$ cat src/rtl/afifo_rd_drain.sv
// Read-side drain for an async FIFO: hides the FIFO's one-cycle registered read behind a
// 3-entry elastic buffer and a valid/ready output, and counts delivered words.
module afifo_rd_drain #(
  parameter int DATA_WIDTH = 8,
  parameter int CNT_WIDTH  = 16
) (
  input  logic                  rdclk,
  input  logic                  arst,
  input  logic                  enable,
  input  logic                  fifo_empty,
  output logic                  fifo_rd_en,
  input  logic [DATA_WIDTH-1:0] fifo_rd_data,
  output logic                  m_valid,
  output logic [DATA_WIDTH-1:0] m_data,
  input  logic                  m_ready,
  output logic [CNT_WIDTH-1:0]  rd_count
);

  logic [1:0]           occ_q, occ_d;
  logic [1:0]           head_q, head_d;
  logic [1:0]           tail_q, tail_d;
  logic                 infl_q;
  logic [DATA_WIDTH-1:0] mem_q [3];
  logic [CNT_WIDTH-1:0] cnt_q, cnt_d;
  logic [2:0]           pend;
  logic                 push, pop;

  function automatic logic [1:0] ptr_inc(input logic [1:0] p);
    return (p == 2'd2) ? 2'd0 : p + 2'd1;
  endfunction

  // Reserve a slot for the word still in flight so a read never outruns the buffer.
  assign pend       = {1'b0, occ_q} + {2'b00, infl_q};
  assign fifo_rd_en = ~arst & enable & ~fifo_empty & (pend < 3'd3);

  assign push     = infl_q;
  assign m_valid  = (occ_q != 2'd0);
  assign pop      = m_valid & m_ready;
  assign rd_count = cnt_q;

  always_comb begin
    m_data = mem_q[2];
    case (head_q)
      2'd0:    m_data = mem_q[0];
      2'd1:    m_data = mem_q[1];
      default: m_data = mem_q[2];
    endcase
  end

  always_comb begin
    occ_d  = occ_q;
    head_d = head_q;
    tail_d = tail_q;
    cnt_d  = cnt_q;
    case ({push, pop})
      2'b10:   occ_d = occ_q + 2'd1;
      2'b01:   occ_d = occ_q - 2'd1;
      default: occ_d = occ_q;
    endcase
    if (pop) begin
      head_d = ptr_inc(head_q);
      cnt_d  = cnt_q + CNT_WIDTH'(1);
    end
    if (push) begin
      tail_d = ptr_inc(tail_q);
    end
  end

  always_ff @(posedge rdclk or posedge arst) begin
    if (arst) begin
      occ_q  <= 2'd0;
      head_q <= 2'd0;
      tail_q <= 2'd0;
      infl_q <= 1'b0;
      cnt_q  <= '0;
      for (int i = 0; i < 3; i++) begin
        mem_q[i] <= '0;
      end
    end else begin
      occ_q  <= occ_d;
      head_q <= head_d;
      tail_q <= tail_d;
      infl_q <= fifo_rd_en;
      cnt_q  <= cnt_d;
      for (int i = 0; i < 3; i++) begin
        if (push && (tail_q == 2'(i))) begin
          mem_q[i] <= fifo_rd_data;
        end
      end
    end
  end

endmodule

$ cat config.mk
export PLATFORM = ihp-sg13g2
export DESIGN_NAME = afifo_rd_drain
export DESIGN_NICKNAME = d
export VERILOG_FILES = /design/src/rtl/afifo_rd_drain.sv
export SDC_FILE = /design/constraint.sdc
export NUM_CORES = 1
export LEC_CHECK = 0
export BUFFER_PORTS_ARGS = -buffer_cell sg13g2_buf_2
export CAP_MARGIN = 20
export CORE_MARGIN = 25
export CORE_UTILIZATION = 35
export DETAILED_ROUTE_END_ITERATION = 7
export GPL_TIMING_DRIVEN = 1
export MAX_ROUTING_LAYER = Metal4
export SYNTH_ARGS = -nofsm -noshare
export SYNTH_HDL_FRONTEND = slang
export SYNTH_SLANG_ARGS = --single-unit
$ cat constraint.sdc
create_clock -name rdclk -period 1.5 [get_ports rdclk]
set_clock_uncertainty 0.15 [all_clocks]
set_input_delay 0.45 -clock rdclk [delete_from_list [all_inputs] [get_ports rdclk]]
set_output_delay 0.45 -clock rdclk [all_outputs]
set_load 0.02 [all_outputs]
Word-level counts from Yosys, hierarchy flattened
Cells that the tools add are included.
{ "totals": {"out_inout_bits": 26, "register_bits": 47, "word_cells": 38} }
{ "op_classes": {"magnitude_cmp": 1, "n_eq_ne": 6, "n_addsub": 6, "bitwise_logic": 6, "muxes": 4, "reduce_logical": 7} }
{ "ops": {"columns": ["cell", "n"], "rows": [
  ["adder 16 x 1 -> 16 bit (second input constant)", 1],
  ["case mux 8 bit (2 select lines)", 1],
  ["adder 2 x 1 -> 2 bit (second input constant)", 3],
  ["== test 2 x 1 -> 1 bit (second input constant)", 3],
  ["== test 2 bit (second input constant)", 3],
  ["bitwise AND 1 bit", 4],
  ["zero test 2 bit", 2],
  ["2-to-1 mux 2 bit", 2],
  ["case mux 2 bit (2 select lines)", 1],
  ["nonzero test 2 bit", 2],
  ["adder 2 x 1 -> 3 bit", 1],
  ["logical AND 1 bit", 3],
  ["less-than comparator 3 x 2 -> 1 bit (second input constant)", 1],
  ["NOT 1 bit", 2],
  ["subtractor 2 x 1 -> 2 bit (second input constant)", 1]
]} }

Depth between registers and ports, before layout
Gate-level depths: netlist of the first run.
{ "logic_depth": {"depth_word": 4, "mapped_depth": 5, "depth_no_buf": 4} }

Worst setup path after synthesis of the first run
Ideal clock, no wire load.
{ "synth_path": {"kind": "input-to-reg", "from": "in m_ready", "to": "reg cnt_q[15], in the netlist rd_count[15]", "t_arrival_ns": 1.086, "setup_slack_ns": 0.139, "n_path_buf": 1, "cell_stages": 5, "setup_time_ns": 0.125, "path_cell_list": "and4_1 nand4_1 buf_4 nor4_2 xor2_1"} }
{ "synth_via": {"elab_chain_len": 1} }
{ "synth_lines": {"columns": ["item", "line_no", "text"], "rows": [
  ["start, declared", "15", "input logic m_ready,"],
  ["bitwise AND 1 bit", "38", "assign pop = m_valid & m_ready;"],
  ["end signal, assigned", "84", "cnt_q <= cnt_d;"],
  ["end, declared", "24", "logic [CNT_WIDTH-1:0] cnt_q, cnt_d;"]
]} }
No other way between the ends.
A chain may end at the register's enable or synchronous reset.

Worst setup path in the final report of the first run
{ "layout_path": {"from": "reg head_q[1]", "to": "out m_data[5]"} }
{ "layout_via": {"elab_chain_len": 2, "word_cells_on_any_way": 3} }
{ "layout_lines": {"columns": ["item", "line_no", "text"], "rows": [
  ["start, declared", "20", "logic [1:0] head_q, head_d;"],
  ["start signal, assigned", "72", "head_q <= 2'd0;"],
  ["start signal, assigned", "81", "head_q <= head_d;"],
  ["== test 2 x 1 -> 1 bit / zero test 2 bit (equally long branches)", "43", "case (head_q)"],
  ["case mux 8 bit (2 select lines) *", "43", null],
  ["end, declared", "14", "output logic [DATA_WIDTH-1:0] m_data,"]
]} }
Every way passes the cells marked *; elsewhere a longest branch is shown, timed or not.

==> results of run 1 <==
## layout by cell type, fill, tap and decap left out, types with 7 or more instances in the layout
master and n:
o21ai_1 13, dfrbpq_1 44, nand2_1 15, buf_4 11
a21oi_1 9, buf_2 43, xnor2_1 11, inv_1 7
nor2b_1 9, mux2_1 25, xor2_1 7, buf_1 16
## what timing repair did
item	CTS	global route
setup endpoints to repair	7	9
gates resized for setup	4	1
endpoints found under the hold margin	0	0
pin swaps	0	0
setup buffers	4	0
## cells by family after synthesis
| group | after synthesis | synth area share |
|---|---|---|
| AOI/OAI and AO/OA | 24 | 0.0586 |
| xor gates and xnor gates | 18 | 0.0680 |
| buffers and inverters | 15 | 0.0269 |
| DFF | 47 | 0.599 |
| muxes | 25 | 0.118 |
| and+or+nand+nor | 50 | 0.129 |
## through the flow
| step | TNS [ns] | hold slack [ns] | setup WS, ns | std cells |
|---|---|---|---|---|
| global placement | 0 | 0.122 | 0.0471 | 228 |
| floorplan | 0 | 0.147 | 0.139 | 179 |
| finish | 0 | 0.129 | 0.0340 | 242 |
| CTS | 0 | 0.134 | 0.0144 | 242 |
| global route | -0.446 | 0.143 | -0.0738 | 242 |
| detailed placement | 0 | 0.118 | 0.0291 | 228 |
## sequential cells by signal (all words and copies together), names as in the netlist
name	flops
mem_q	24
rd_count	16
infl_q	1
tail_q	2
occ_q	2
head_q	2
## Yosys cell counts
cell type  instances
xor2_1             7
and4_1             2
nand3b_1           1
inv_1              7
nand2b_1           1
buf_4              1
nor2b_1            9
nand2_2            1
xnor2_1           11
a21o_1             2
a21oi_1            9
dfrbpq_1          47
nand4_1            2
nor4_2             2
and3_1             1
nor3_1             1
and2_1             2
nor3_2             4
nor2_1             5
mux2_1            25
nand2_1           15
buf_1              7
o21ai_1           13
or2_1              1
nand3_1            3
## metal layers
metal	vias to the layer above	routed length, um	track usage	part of all wire
Metal1	775	-	-	-
Metal2	576	3440	0.0944	0.55
Metal3	4	2760	0.0611	0.44
Metal4	0	24	0	0.0039
Metal5	-	0	-	0
## worst max-delay path, stage by stage, from the launching register on
cell and delay [ns]:
dfrbpq_2 0.25, buf_2 0.15, nand2_1 0.07, o21ai_1 0.05
buf_2 0.12
## area by class of cell
| type | instances | area, um^2 |
|---|---|---|
| clock buffers | 9 | 131 |
| flip-flops and latches | 47 | 2310 |
| clock inverters | 1 | 5.44 |
| repair buffers | 61 | 535 |
| inverters | 7 | 39.9 |
| multi-input cells | 117 | 1440 |
| fillers | 648 | 6180 |
## worst max path at each step
stage | from | endpoint | slack [ns] | cells after the start
final | head_q[1]$_DFFE_PP0P_ | m_data[5] | 0.03 | 4
after global routing | head_q[0]$_DFFE_PP0P_ | m_data[1] | -0.07 | 5
after CTS | head_q[0]$_DFFE_PP0P_ | m_data[1] | 0.01 | 5
after detailed placement | m_ready | rd_count[15]$_DFFE_PP0P_ | 0.03 | 6
after global placement | m_ready | rd_count[15]$_DFFE_PP0P_ | 0.05 | 6
after floorplan | m_ready | rd_count[15]$_DFFE_PP0P_ | 0.14 | 5
## power by group
group	switching (W)	total, W	internal (W)
sequential	0.000211	0.00252	0.00231
clock	0.000259	0.000482	0.000222
combinational	0.000482	0.00102	0.000539
total	0.000952	0.00402	0.00307
==> reports/results.txt, run 1 <==
Hold_buf cts: 0
TAP cells: 0
Slew Limit Fails: 0
Final RePlAce weighted congestion: 0.601
Worst ir drop on vdd: 4.74 mV
Total congestion overflow: 0
DR WL/cell: 25.7 um
Worst-path clk slew: 0.04 ns
Worst EP required: 0.90 ns
Clock Tree Buf Depth: 2
Die H: 155 um
Top cells by area, synth: dfrbpq_1 (60%), mux2_1 (12%), xnor2_1 (4.2%)
CP Launch Type: register
Chip width: 155 um
# nets final: 256
RSZ-0062 raised after global routing: true
PnR Total Power: 0.00402 W
Leak: 410 nW
Hold Vio Cnt, Final: 0
R2R Path End: rd_count[15]$_DFFE_PP0P_
Hold/Removal Path Class: reg -> reg
CTS tree: done
Initial Utilization: 0.361
Tmin final: 1.47 ns
Synth top area share: 0.599
Fmax: 0.682 GHz
Hold_sp: rd_count[15]$_DFFE_PP0P_
Initial antenna violation count: 0
Gr usage total: 0.0527
Vias in the first global route: 1540
Hold depth: 1
DRT Pass-1 Iters: 2
Drt total wl: 6220 um
Sink Count: 47
Rows: 27
ANT cells: 0
Reg-to-reg setup timing slack: 0.28 ns
DR iter-0 viols: 55
Vias per cell: 5.60
Largest net degree at the start of global routing: 9
Max-fanout violation count: 0
Post-Route Utilization: 0.419
Register area share after synthesis: 0.599
Mapped Nets: 192
DIE AREA: 24000 um^2
Power Dens Cells: 903 nW/um^2
Crit-path max FO: 8
Port buffer count: 38
Number of synthesis warnings: 1
First-pass GRT wire length: 9880 um
Leading area contributor after synthesis: dfrbpq_1
Via Count: 1355
Hold EP: rd_count[15]$_DFFE_PP0P_
Critical Path AT: 0.87 ns
Critical R2R Launch: rd_count[4]$_DFFE_PP0P_
Antenna-violating nets left: 0
# Max-Cap Violations: 0
DRC: 0
Cts bufs inserted: 9
Design Area, Final: 4450 um^2
Core Box Area: 10600 um^2
Layout area overhead: 16.0%
Fin crit share: 0.977
Post-Syn Area: 3840 um^2
Setup CP Type: reg -> out
Worst-skew pair later-pin latency: 0.23 ns
Area after DPL: 4280 um^2
IO Pins: 39
Crit end category: primary output
Ratio of cells with drive above 1 in the final layout: 0.269
Measured slew at the worst slew-check pin: 0.517 ns
H-tree Lvls: 3
CTS Root Cell: buf_4
Mapped Cells: 179
Post-DP HPWL: 4770 um
Synth Register Bits: 47
Yosys cell types: 25
R2R depth: 5
Syn Area/Cell: 21.5 um^2
Normalized max-slew margin: 0.794
Setup violations, final: 0
Status: complete, no violations
Power figures use the tool's default switching activity.
==> run 2, diff against run 1 <==
==> constraint.sdc (replaced) <==
create_clock -name rdclk -period 1.5 [get_ports rdclk]
set_clock_uncertainty 0.15 [all_clocks]
set_input_delay 0.225 -clock rdclk [delete_from_list [all_inputs] [get_ports rdclk]]
set_output_delay 0.225 -clock rdclk [all_outputs]
set_load 0.02 [all_outputs]
==> run 2 against run 1 <==
  * Sequential power about the same
  * First-iteration DRC count increased by 36%
  * Via count decreased by 1.4%
  * Sequential share of layout area increased by 0.15 points
  * Core utilization decreased by 0.22 points
  * Maximum frequency increased by 7.7%
  * Design area decreased by 0.53%
  * Setup slack improved by 0.10 ns
  * Routed wire length increased by 0.29%
  * Combinational power about the same
  * Register-to-register slack got worse by 0.04 ns
  * Highest routed layer unchanged
==> reports/results.txt, run 2 (same netlist as run 1, synthesis figures left out) <==
Status: complete, no violations
Via Count: 1336 (-1.4%)
Die H: 155 um (unchanged)
Port buffer count: 38 (unchanged)
Final RePlAce weighted congestion: 0.600 (about the same)
CP startpoint: head_q[0]$_DFFE_PP0P_
Crit-path max FO: 8 (unchanged)
Total congestion overflow: 0 (unchanged)
Critical Path AT: 0.99 ns (+0.12 ns)
Layout area overhead: 15.4%
Crit-path cells: buf_1 > a21oi_1 > o21ai_1 > buf_2
Max-fanout violation count: 0 (unchanged)
CP top delay family: buffers and inverters
Post-Route Utilization: 0.417 (-0.00222)
Reg-to-reg setup timing slack: 0.24 ns (-0.04 ns)
DIE AREA: 24000 um^2 (unchanged)
WP buf/inv: 2 (unchanged)
Initial antenna violation count: 0 (unchanged)
DRT Pass-1 Iters: 4 (+2)
DR WL/cell: 26.2 um (+2.0%)
Leak: 407 nW (-0.73%)
Normalized max-slew margin: 0.791 (-0.00293)
Vias in the first global route: 1512 (-1.8%)
Fin Hold WS: 0.0391 ns (-0.0900 ns)
Worst-skew pair later-pin latency: 0.23 ns (about the same)
Largest net degree at the start of global routing: 9 (unchanged)
ANT cells: 0 (unchanged)
Post-DP HPWL: 4780 um (+0.16%)
Commonest non-fill, non-tap cell in the layout: dfrbpq_1
Setup tns final: 0 ns (unchanged)
Worst EP required: 1.12 ns (+0.22 ns)
Gr usage total: 0.0542 (+0.00150)
Ratio of cells with drive above 1 in the final layout: 0.256 (-0.0123)
First-pass GRT wire length: 10100 um (+2.3%)
IO Pins: 39 (unchanged)
CP Launch Type: register
Setup CP Type: reg -> out
Hold/Removal Path Class: in -> reg
Clock Tree Buf Depth: 2 (unchanged)
Cts bufs inserted: 9 (unchanged)
Biggest register: mem_q
Crit path largest cell delay: 0.27 ns (+0.02 ns)
Design Area, Final: 4430 um^2 (-0.53%)
Fmax: 0.734 GHz (+7.7%)
Antenna-violating nets left: 0 (unchanged)
TAP cells: 0 (unchanged)
Tmin final: 1.36 ns (-0.104 ns)
Critical R2R Launch: rd_count[4]$_DFFE_PP0P_
Vias per cell: 5.61 (+0.25%)
Chip width: 155 um (unchanged)
CTS Root Cell: buf_4
Sink Count: 47 (unchanged)
Measured slew at the worst slew-check pin: 0.524 ns (+0.00734 ns)
WP depth: 4 (unchanged)
Setup violations, final: 0 (unchanged)
DR iter-0 viols: 75 (+36%)
CTS tree: done
Area after DPL: 4280 um^2 (unchanged)
Max reg flops: 24 (unchanged)
Fin crit share: 0.908 (-0.0696)
Worst-path clk slew: 0.04 ns (about the same)
# Max-Cap Violations: 0 (unchanged)
RSZ-0062 raised after global routing: false
Rows: 27 (unchanged)
Worst ir drop on vdd: 4.48 mV (-5.5%)
Power Dens Cells: 902 nW/um^2 (-0.17%)
Drt total wl: 6240 um (+0.29%)
Setup crit end: m_data[2]
Commonest cells after routing, fill and taps aside: dfrbpq_1 (47), buf_2 (44), mux2_1 (25)
Crit path max-delay cell type: dfrbpq_1
Initial Utilization: 0.361 (unchanged)
Slew Limit Fails: 0 (unchanged)
R2R Path End: rd_count[12]$_DFFE_PP0P_
# nets final: 252 (-1.6%)
R2R depth: 6 (+1)
H-tree Lvls: 3 (unchanged)
Crit end category: primary output
Hold Vio Cnt, Final: 0 (unchanged)
PnR Total Power: 0.00399 W (-0.70%)
DRC: 0 (unchanged)
Core Box Area: 10600 um^2 (unchanged)
run 2: cell count changes in the layout (fill, tap and decap cells not counted), moves of 2 or more:
cell,change
buf_1,-5
dfrbpq_2,-3
buf_4,-2
dfrbpq_1,+3
run 2: metal layers:
metal / wire, um / GRT usage
Metal4: 61 / 0
Metal3: 2860 / 0.0629
Metal2: 3310 / 0.0971
Metal5: 0 / -
run 2: what timing repair did:
item / in CTS / in global routing
setup buffers: 0 / 0
hold buffers: 1 / 0
endpoints found under the setup margin: 0 / 3
endpoints found under the hold margin: 1 / 0
gates resized for setup: 0 / 1
run 2: layout make-up:
type | instances | area [um^2]
Fill cell | 661 | 6200
Sequential cell | 47 | 2300
Clock inverter | 1 | 5.44
Clock buffer | 9 | 131
Inverter | 7 | 38.1
Multi-Input combinational cell | 117 | 1440
Timing Repair Buffer | 57 | 519
run 2: worst min-delay path by stage:
stage	from	end	slack, ns	cells past startpoint
floorplan	mem_q[16]$_DFFE_PP0P_	mem_q[16]$_DFFE_PP0P_	0.15	1
global route	fifo_rd_data[2]	mem_q[2]$_DFFE_PP0P_	0.02	2
finish	fifo_empty	infl_q$_DFF_PP0_	0.04	3
global placement	rd_count[15]$_DFFE_PP0P_	rd_count[15]$_DFFE_PP0P_	0.12	1
CTS	fifo_empty	infl_q$_DFF_PP0_	0.03	3
detailed placement	rd_count[15]$_DFFE_PP0P_	rd_count[15]$_DFFE_PP0P_	0.12	1
run 2: where the power goes:
part           switching [W]  total (W)  internal (W)
Combinational       0.000476   0.000998      0.000522
Sequential          0.000208    0.00251       0.00230
Clock               0.000262   0.000485      0.000222
Total               0.000946    0.00399       0.00305
run 2: tightest hold or removal path, cell delays in order:
cell and delay, ns:
buf_2 0.05, nor2_1 0.03, and3_1 0.08
run 2: metrics by stage:
stage               instances  setup slack, ns
floorplan                 179           0.0960
global placement          227            0.203
detailed placement        227            0.205
CTS                       238           0.0779
global route              238           0.0131
finish                    238            0.138
==> run 3, diff against run 2 <==
--- a/config.mk
+++ b/config.mk
@@ -10,8 +10,8 @@
 export CORE_MARGIN = 25
 export CORE_UTILIZATION = 35
 export DETAILED_ROUTE_END_ITERATION = 7
-export GPL_TIMING_DRIVEN = 1
 export MAX_ROUTING_LAYER = Metal4
+export PLACE_DENSITY = 0.64
 export SYNTH_ARGS = -nofsm -noshare
 export SYNTH_HDL_FRONTEND = slang
 export SYNTH_SLANG_ARGS = --single-unit
==> constraint.sdc (replaced) <==
create_clock -name rdclk -period 1.1 [get_ports rdclk]
set_clock_uncertainty 0.15 [all_clocks]
set_input_delay 0.165 -clock rdclk [delete_from_list [all_inputs] [get_ports rdclk]]
set_output_delay 0.165 -clock rdclk [all_outputs]
set_load 0.02 [all_outputs]
==> run 3 against run 2 <==
  * Core utilization rose by 5.9 points
  * Sequential share of layout area decreased by 6.2 points
  * Combinational power up 89%
  * Critical path depth grew 1
  * The run now ends with setup timing unresolved
  * Clock-buffer cell count up 6
  * Final cell count is 18% higher
==> reports/results.txt, run 3 (same netlist as run 1, synthesis figures left out) <==
Status: finished, violations left
Failing checks: setup timing
Crit end category: primary output
Vias per cell: 5.38 (-4.1%)
Hold Vio Cnt, Final: 0 (unchanged)
Largest net degree at the start of global routing: 9 (unchanged)
Hold/Removal Path Class: in -> async
RSZ-0062 raised after global routing: true
CTS tree: done
Initial Utilization: 0.361 (unchanged)
Placed cells: 244 (+7.5%)
Commonest cells after routing, fill and taps aside: buf_2 (46), dfrbpq_1 (41), buf_1 (34)
Fin crit share: 1.09
DR WL/cell: 24.1 um (-8.2%)
Crit-path max FO: 7 (-1)
Drt total wl: 6770 um (+8.4%)
Chip width: 155 um (unchanged)
Biggest register: mem_q
Setup CP Type: reg -> out
Post-DP HPWL: 5070 um (+6.2%)
# Max-Cap Violations: 0 (unchanged)
Cts bufs inserted: 9 (unchanged)
Via Count: 1512 (+13%)
TAP cells: 0 (unchanged)
Post-Route Utilization: 0.476 (+0.0587)
Die H: 155 um (unchanged)
# nets final: 289 (+15%)
Worst-skew pair later-pin latency: 0.23 ns (about the same)
Non-Filler Instances: 281 (+18%)
Psw: 0.00146 W (+54%)
IO Pins: 39 (unchanged)
H-tree Lvls: 3 (unchanged)
Final WS setup: -0.0941 ns (-0.233 ns)
Measured slew at the worst slew-check pin: 0.231 ns (-0.293 ns)
First-pass GRT wire length: 10500 um (+4.4%)
Setup tns final: -0.901 ns (-0.901 ns)
Internal Power: 0.00456 W (+50%)
Critical Path AT: 0.88 ns (-0.11 ns)
Vias in the first global route: 1660 (+9.8%)
Leak: 380 nW (-6.5%)
Clock power share: 0.124 (+0.003)
Clock Tree Buf Depth: 2 (unchanged)
Layout area overhead: 31.6%
Gr usage total: 0.0558 (+0.00162)
Normalized max-slew margin: 0.908 (+0.117)
Initial antenna violation count: 0 (unchanged)
Worst EP required: 0.78 ns (-0.34 ns)
Total congestion overflow: 0 (unchanged)
Slew Limit Fails: 0 (unchanged)
Core Box Area: 10600 um^2 (unchanged)
Antenna-violating nets left: 0 (unchanged)
Port buffer count: 38 (unchanged)
Worst-path clk slew: 0.05 ns (about the same)
Commonest non-fill, non-tap cell in the layout: buf_2
Fin Hold WS: 0.0419 ns (+0.00285 ns)
Rows: 27 (unchanged)
Combinational share of power: 0.313 (+0.063)
Max-fanout violation count: 0 (unchanged)
Sw frac: 0.242 (+0.00565)
DR iter-0 viols: 78 (+4.0%)
Seq pwr share: 0.563 (-0.066)
Fillers: 622 (-5.9%)
Fmax: 0.837 GHz
Max reg flops: 24 (unchanged)
Final RePlAce weighted congestion: 0.609 (+1.5%)
CTS Root Cell: buf_4
DRC: 0 (unchanged)
Ratio of cells with drive above 1 in the final layout: 0.352 (+0.0960)
Worst ir drop on vdd: 10.7 mV (+140%)
CP Launch Type: register
Setup violations, final: 18 (+18)
DIE AREA: 24000 um^2 (unchanged)
Tmin final: 1.19 ns
DRT Pass-1 Iters: 4 (unchanged)
Power Dens Cells: 1190 nW/um^2 (+32%)
ANT cells: 0 (unchanged)
Sink Count: 47 (unchanged)
run 3: cell types whose count changed in the layout (fill, tap and decap cells not counted), sizes merged:
cell,delta
buf,+36
dlygate4sd3,+7
run 3: final cells by class:
type	instances	area (um^2)	share of cell area
Multi-Input combinational cell	117	1520	0.300
Clock inverter	1	5.44	0.00108
Sequential cell	47	2310	0.458
Timing Repair Buffer	94	1010	0.199
Inverter	7	39.9	0.00790
Clock buffer	15	174	0.0345
run 3: worst paths after layout:
| kind | start | to | slack (ns) | cells after the start |
|---|---|---|---|---|
| worst max register to register | occ_q[0]$_DFFE_PP0P_ | rd_count[11]$_DFFE_PP0P_ | -0.05 | 7 |
| worst min register to register | rd_count[15]$_DFFE_PP0P_ | rd_count[15]$_DFFE_PP0P_ | 0.14 | 1 |
| worst min-delay path | arst | infl_q$_DFF_PP0_ | 0.04 | 2 |
| max in group asynchronous | arst | occ_q[0]$_DFFE_PP0P_ | 0.46 | 3 |
| worst max-delay path | head_q[0]$_DFFE_PP0P_ | m_data[0] | -0.09 | 5 |
| min in group rdclk | enable | infl_q$_DFF_PP0_ | 0.09 | 4 |
run 3: repair_timing:
action / in CTS / in global routing
setup endpoints to repair: 23 / 23
hold buffers: 8 / 0
cloned: 0 / 0
pin swaps: 8 / 16
setup buffers: 7 / 7
gates resized for setup: 11 / 24
hold endpoints to repair: 24 / 0
run 3: worst max-delay path, stage by stage, from the launching register on:
cell,delay [ns]
dfrbpq_2,0.23
buf_8,0.10
nor2b_1,0.05
a21oi_1,0.04
o21ai_1,0.10
buf_2,0.13
run 3: stage by stage:
stage          setup slack, ns  power (W)  area (um^2)
5_1_grt                 -0.175    0.00635         5050
2_1_floorplan         0.000775    0.00435         3860
3_3_place_gp           -0.0662    0.00494         4440
6_report               -0.0941    0.00602         5050
3_5_place_dp           -0.0741    0.00497         4440
4_1_cts                -0.0941    0.00585         4880
run 3: power by group through the flow:
stage / clock [W] / combinational (W) / sequential (W)
after floorplan: 0 / 0.000929 / 0.00342
after global routing: 0.000838 / 0.00207 / 0.00344
after CTS: 0.000772 / 0.00171 / 0.00336
after global placement: 0 / 0.00156 / 0.00339
final: 0.000745 / 0.00189 / 0.00339
after detailed placement: 0 / 0.00158 / 0.00339
run 3: layer usage:
layer | wire (um) | up-vias | GRT usage
Metal1 | - | 843 | -
Metal2 | 3710 | 659 | 0.100
Metal3 | 2960 | 10 | 0.0646
Metal4 | 99 | 0 | 0
Metal5 | 0 | - | -
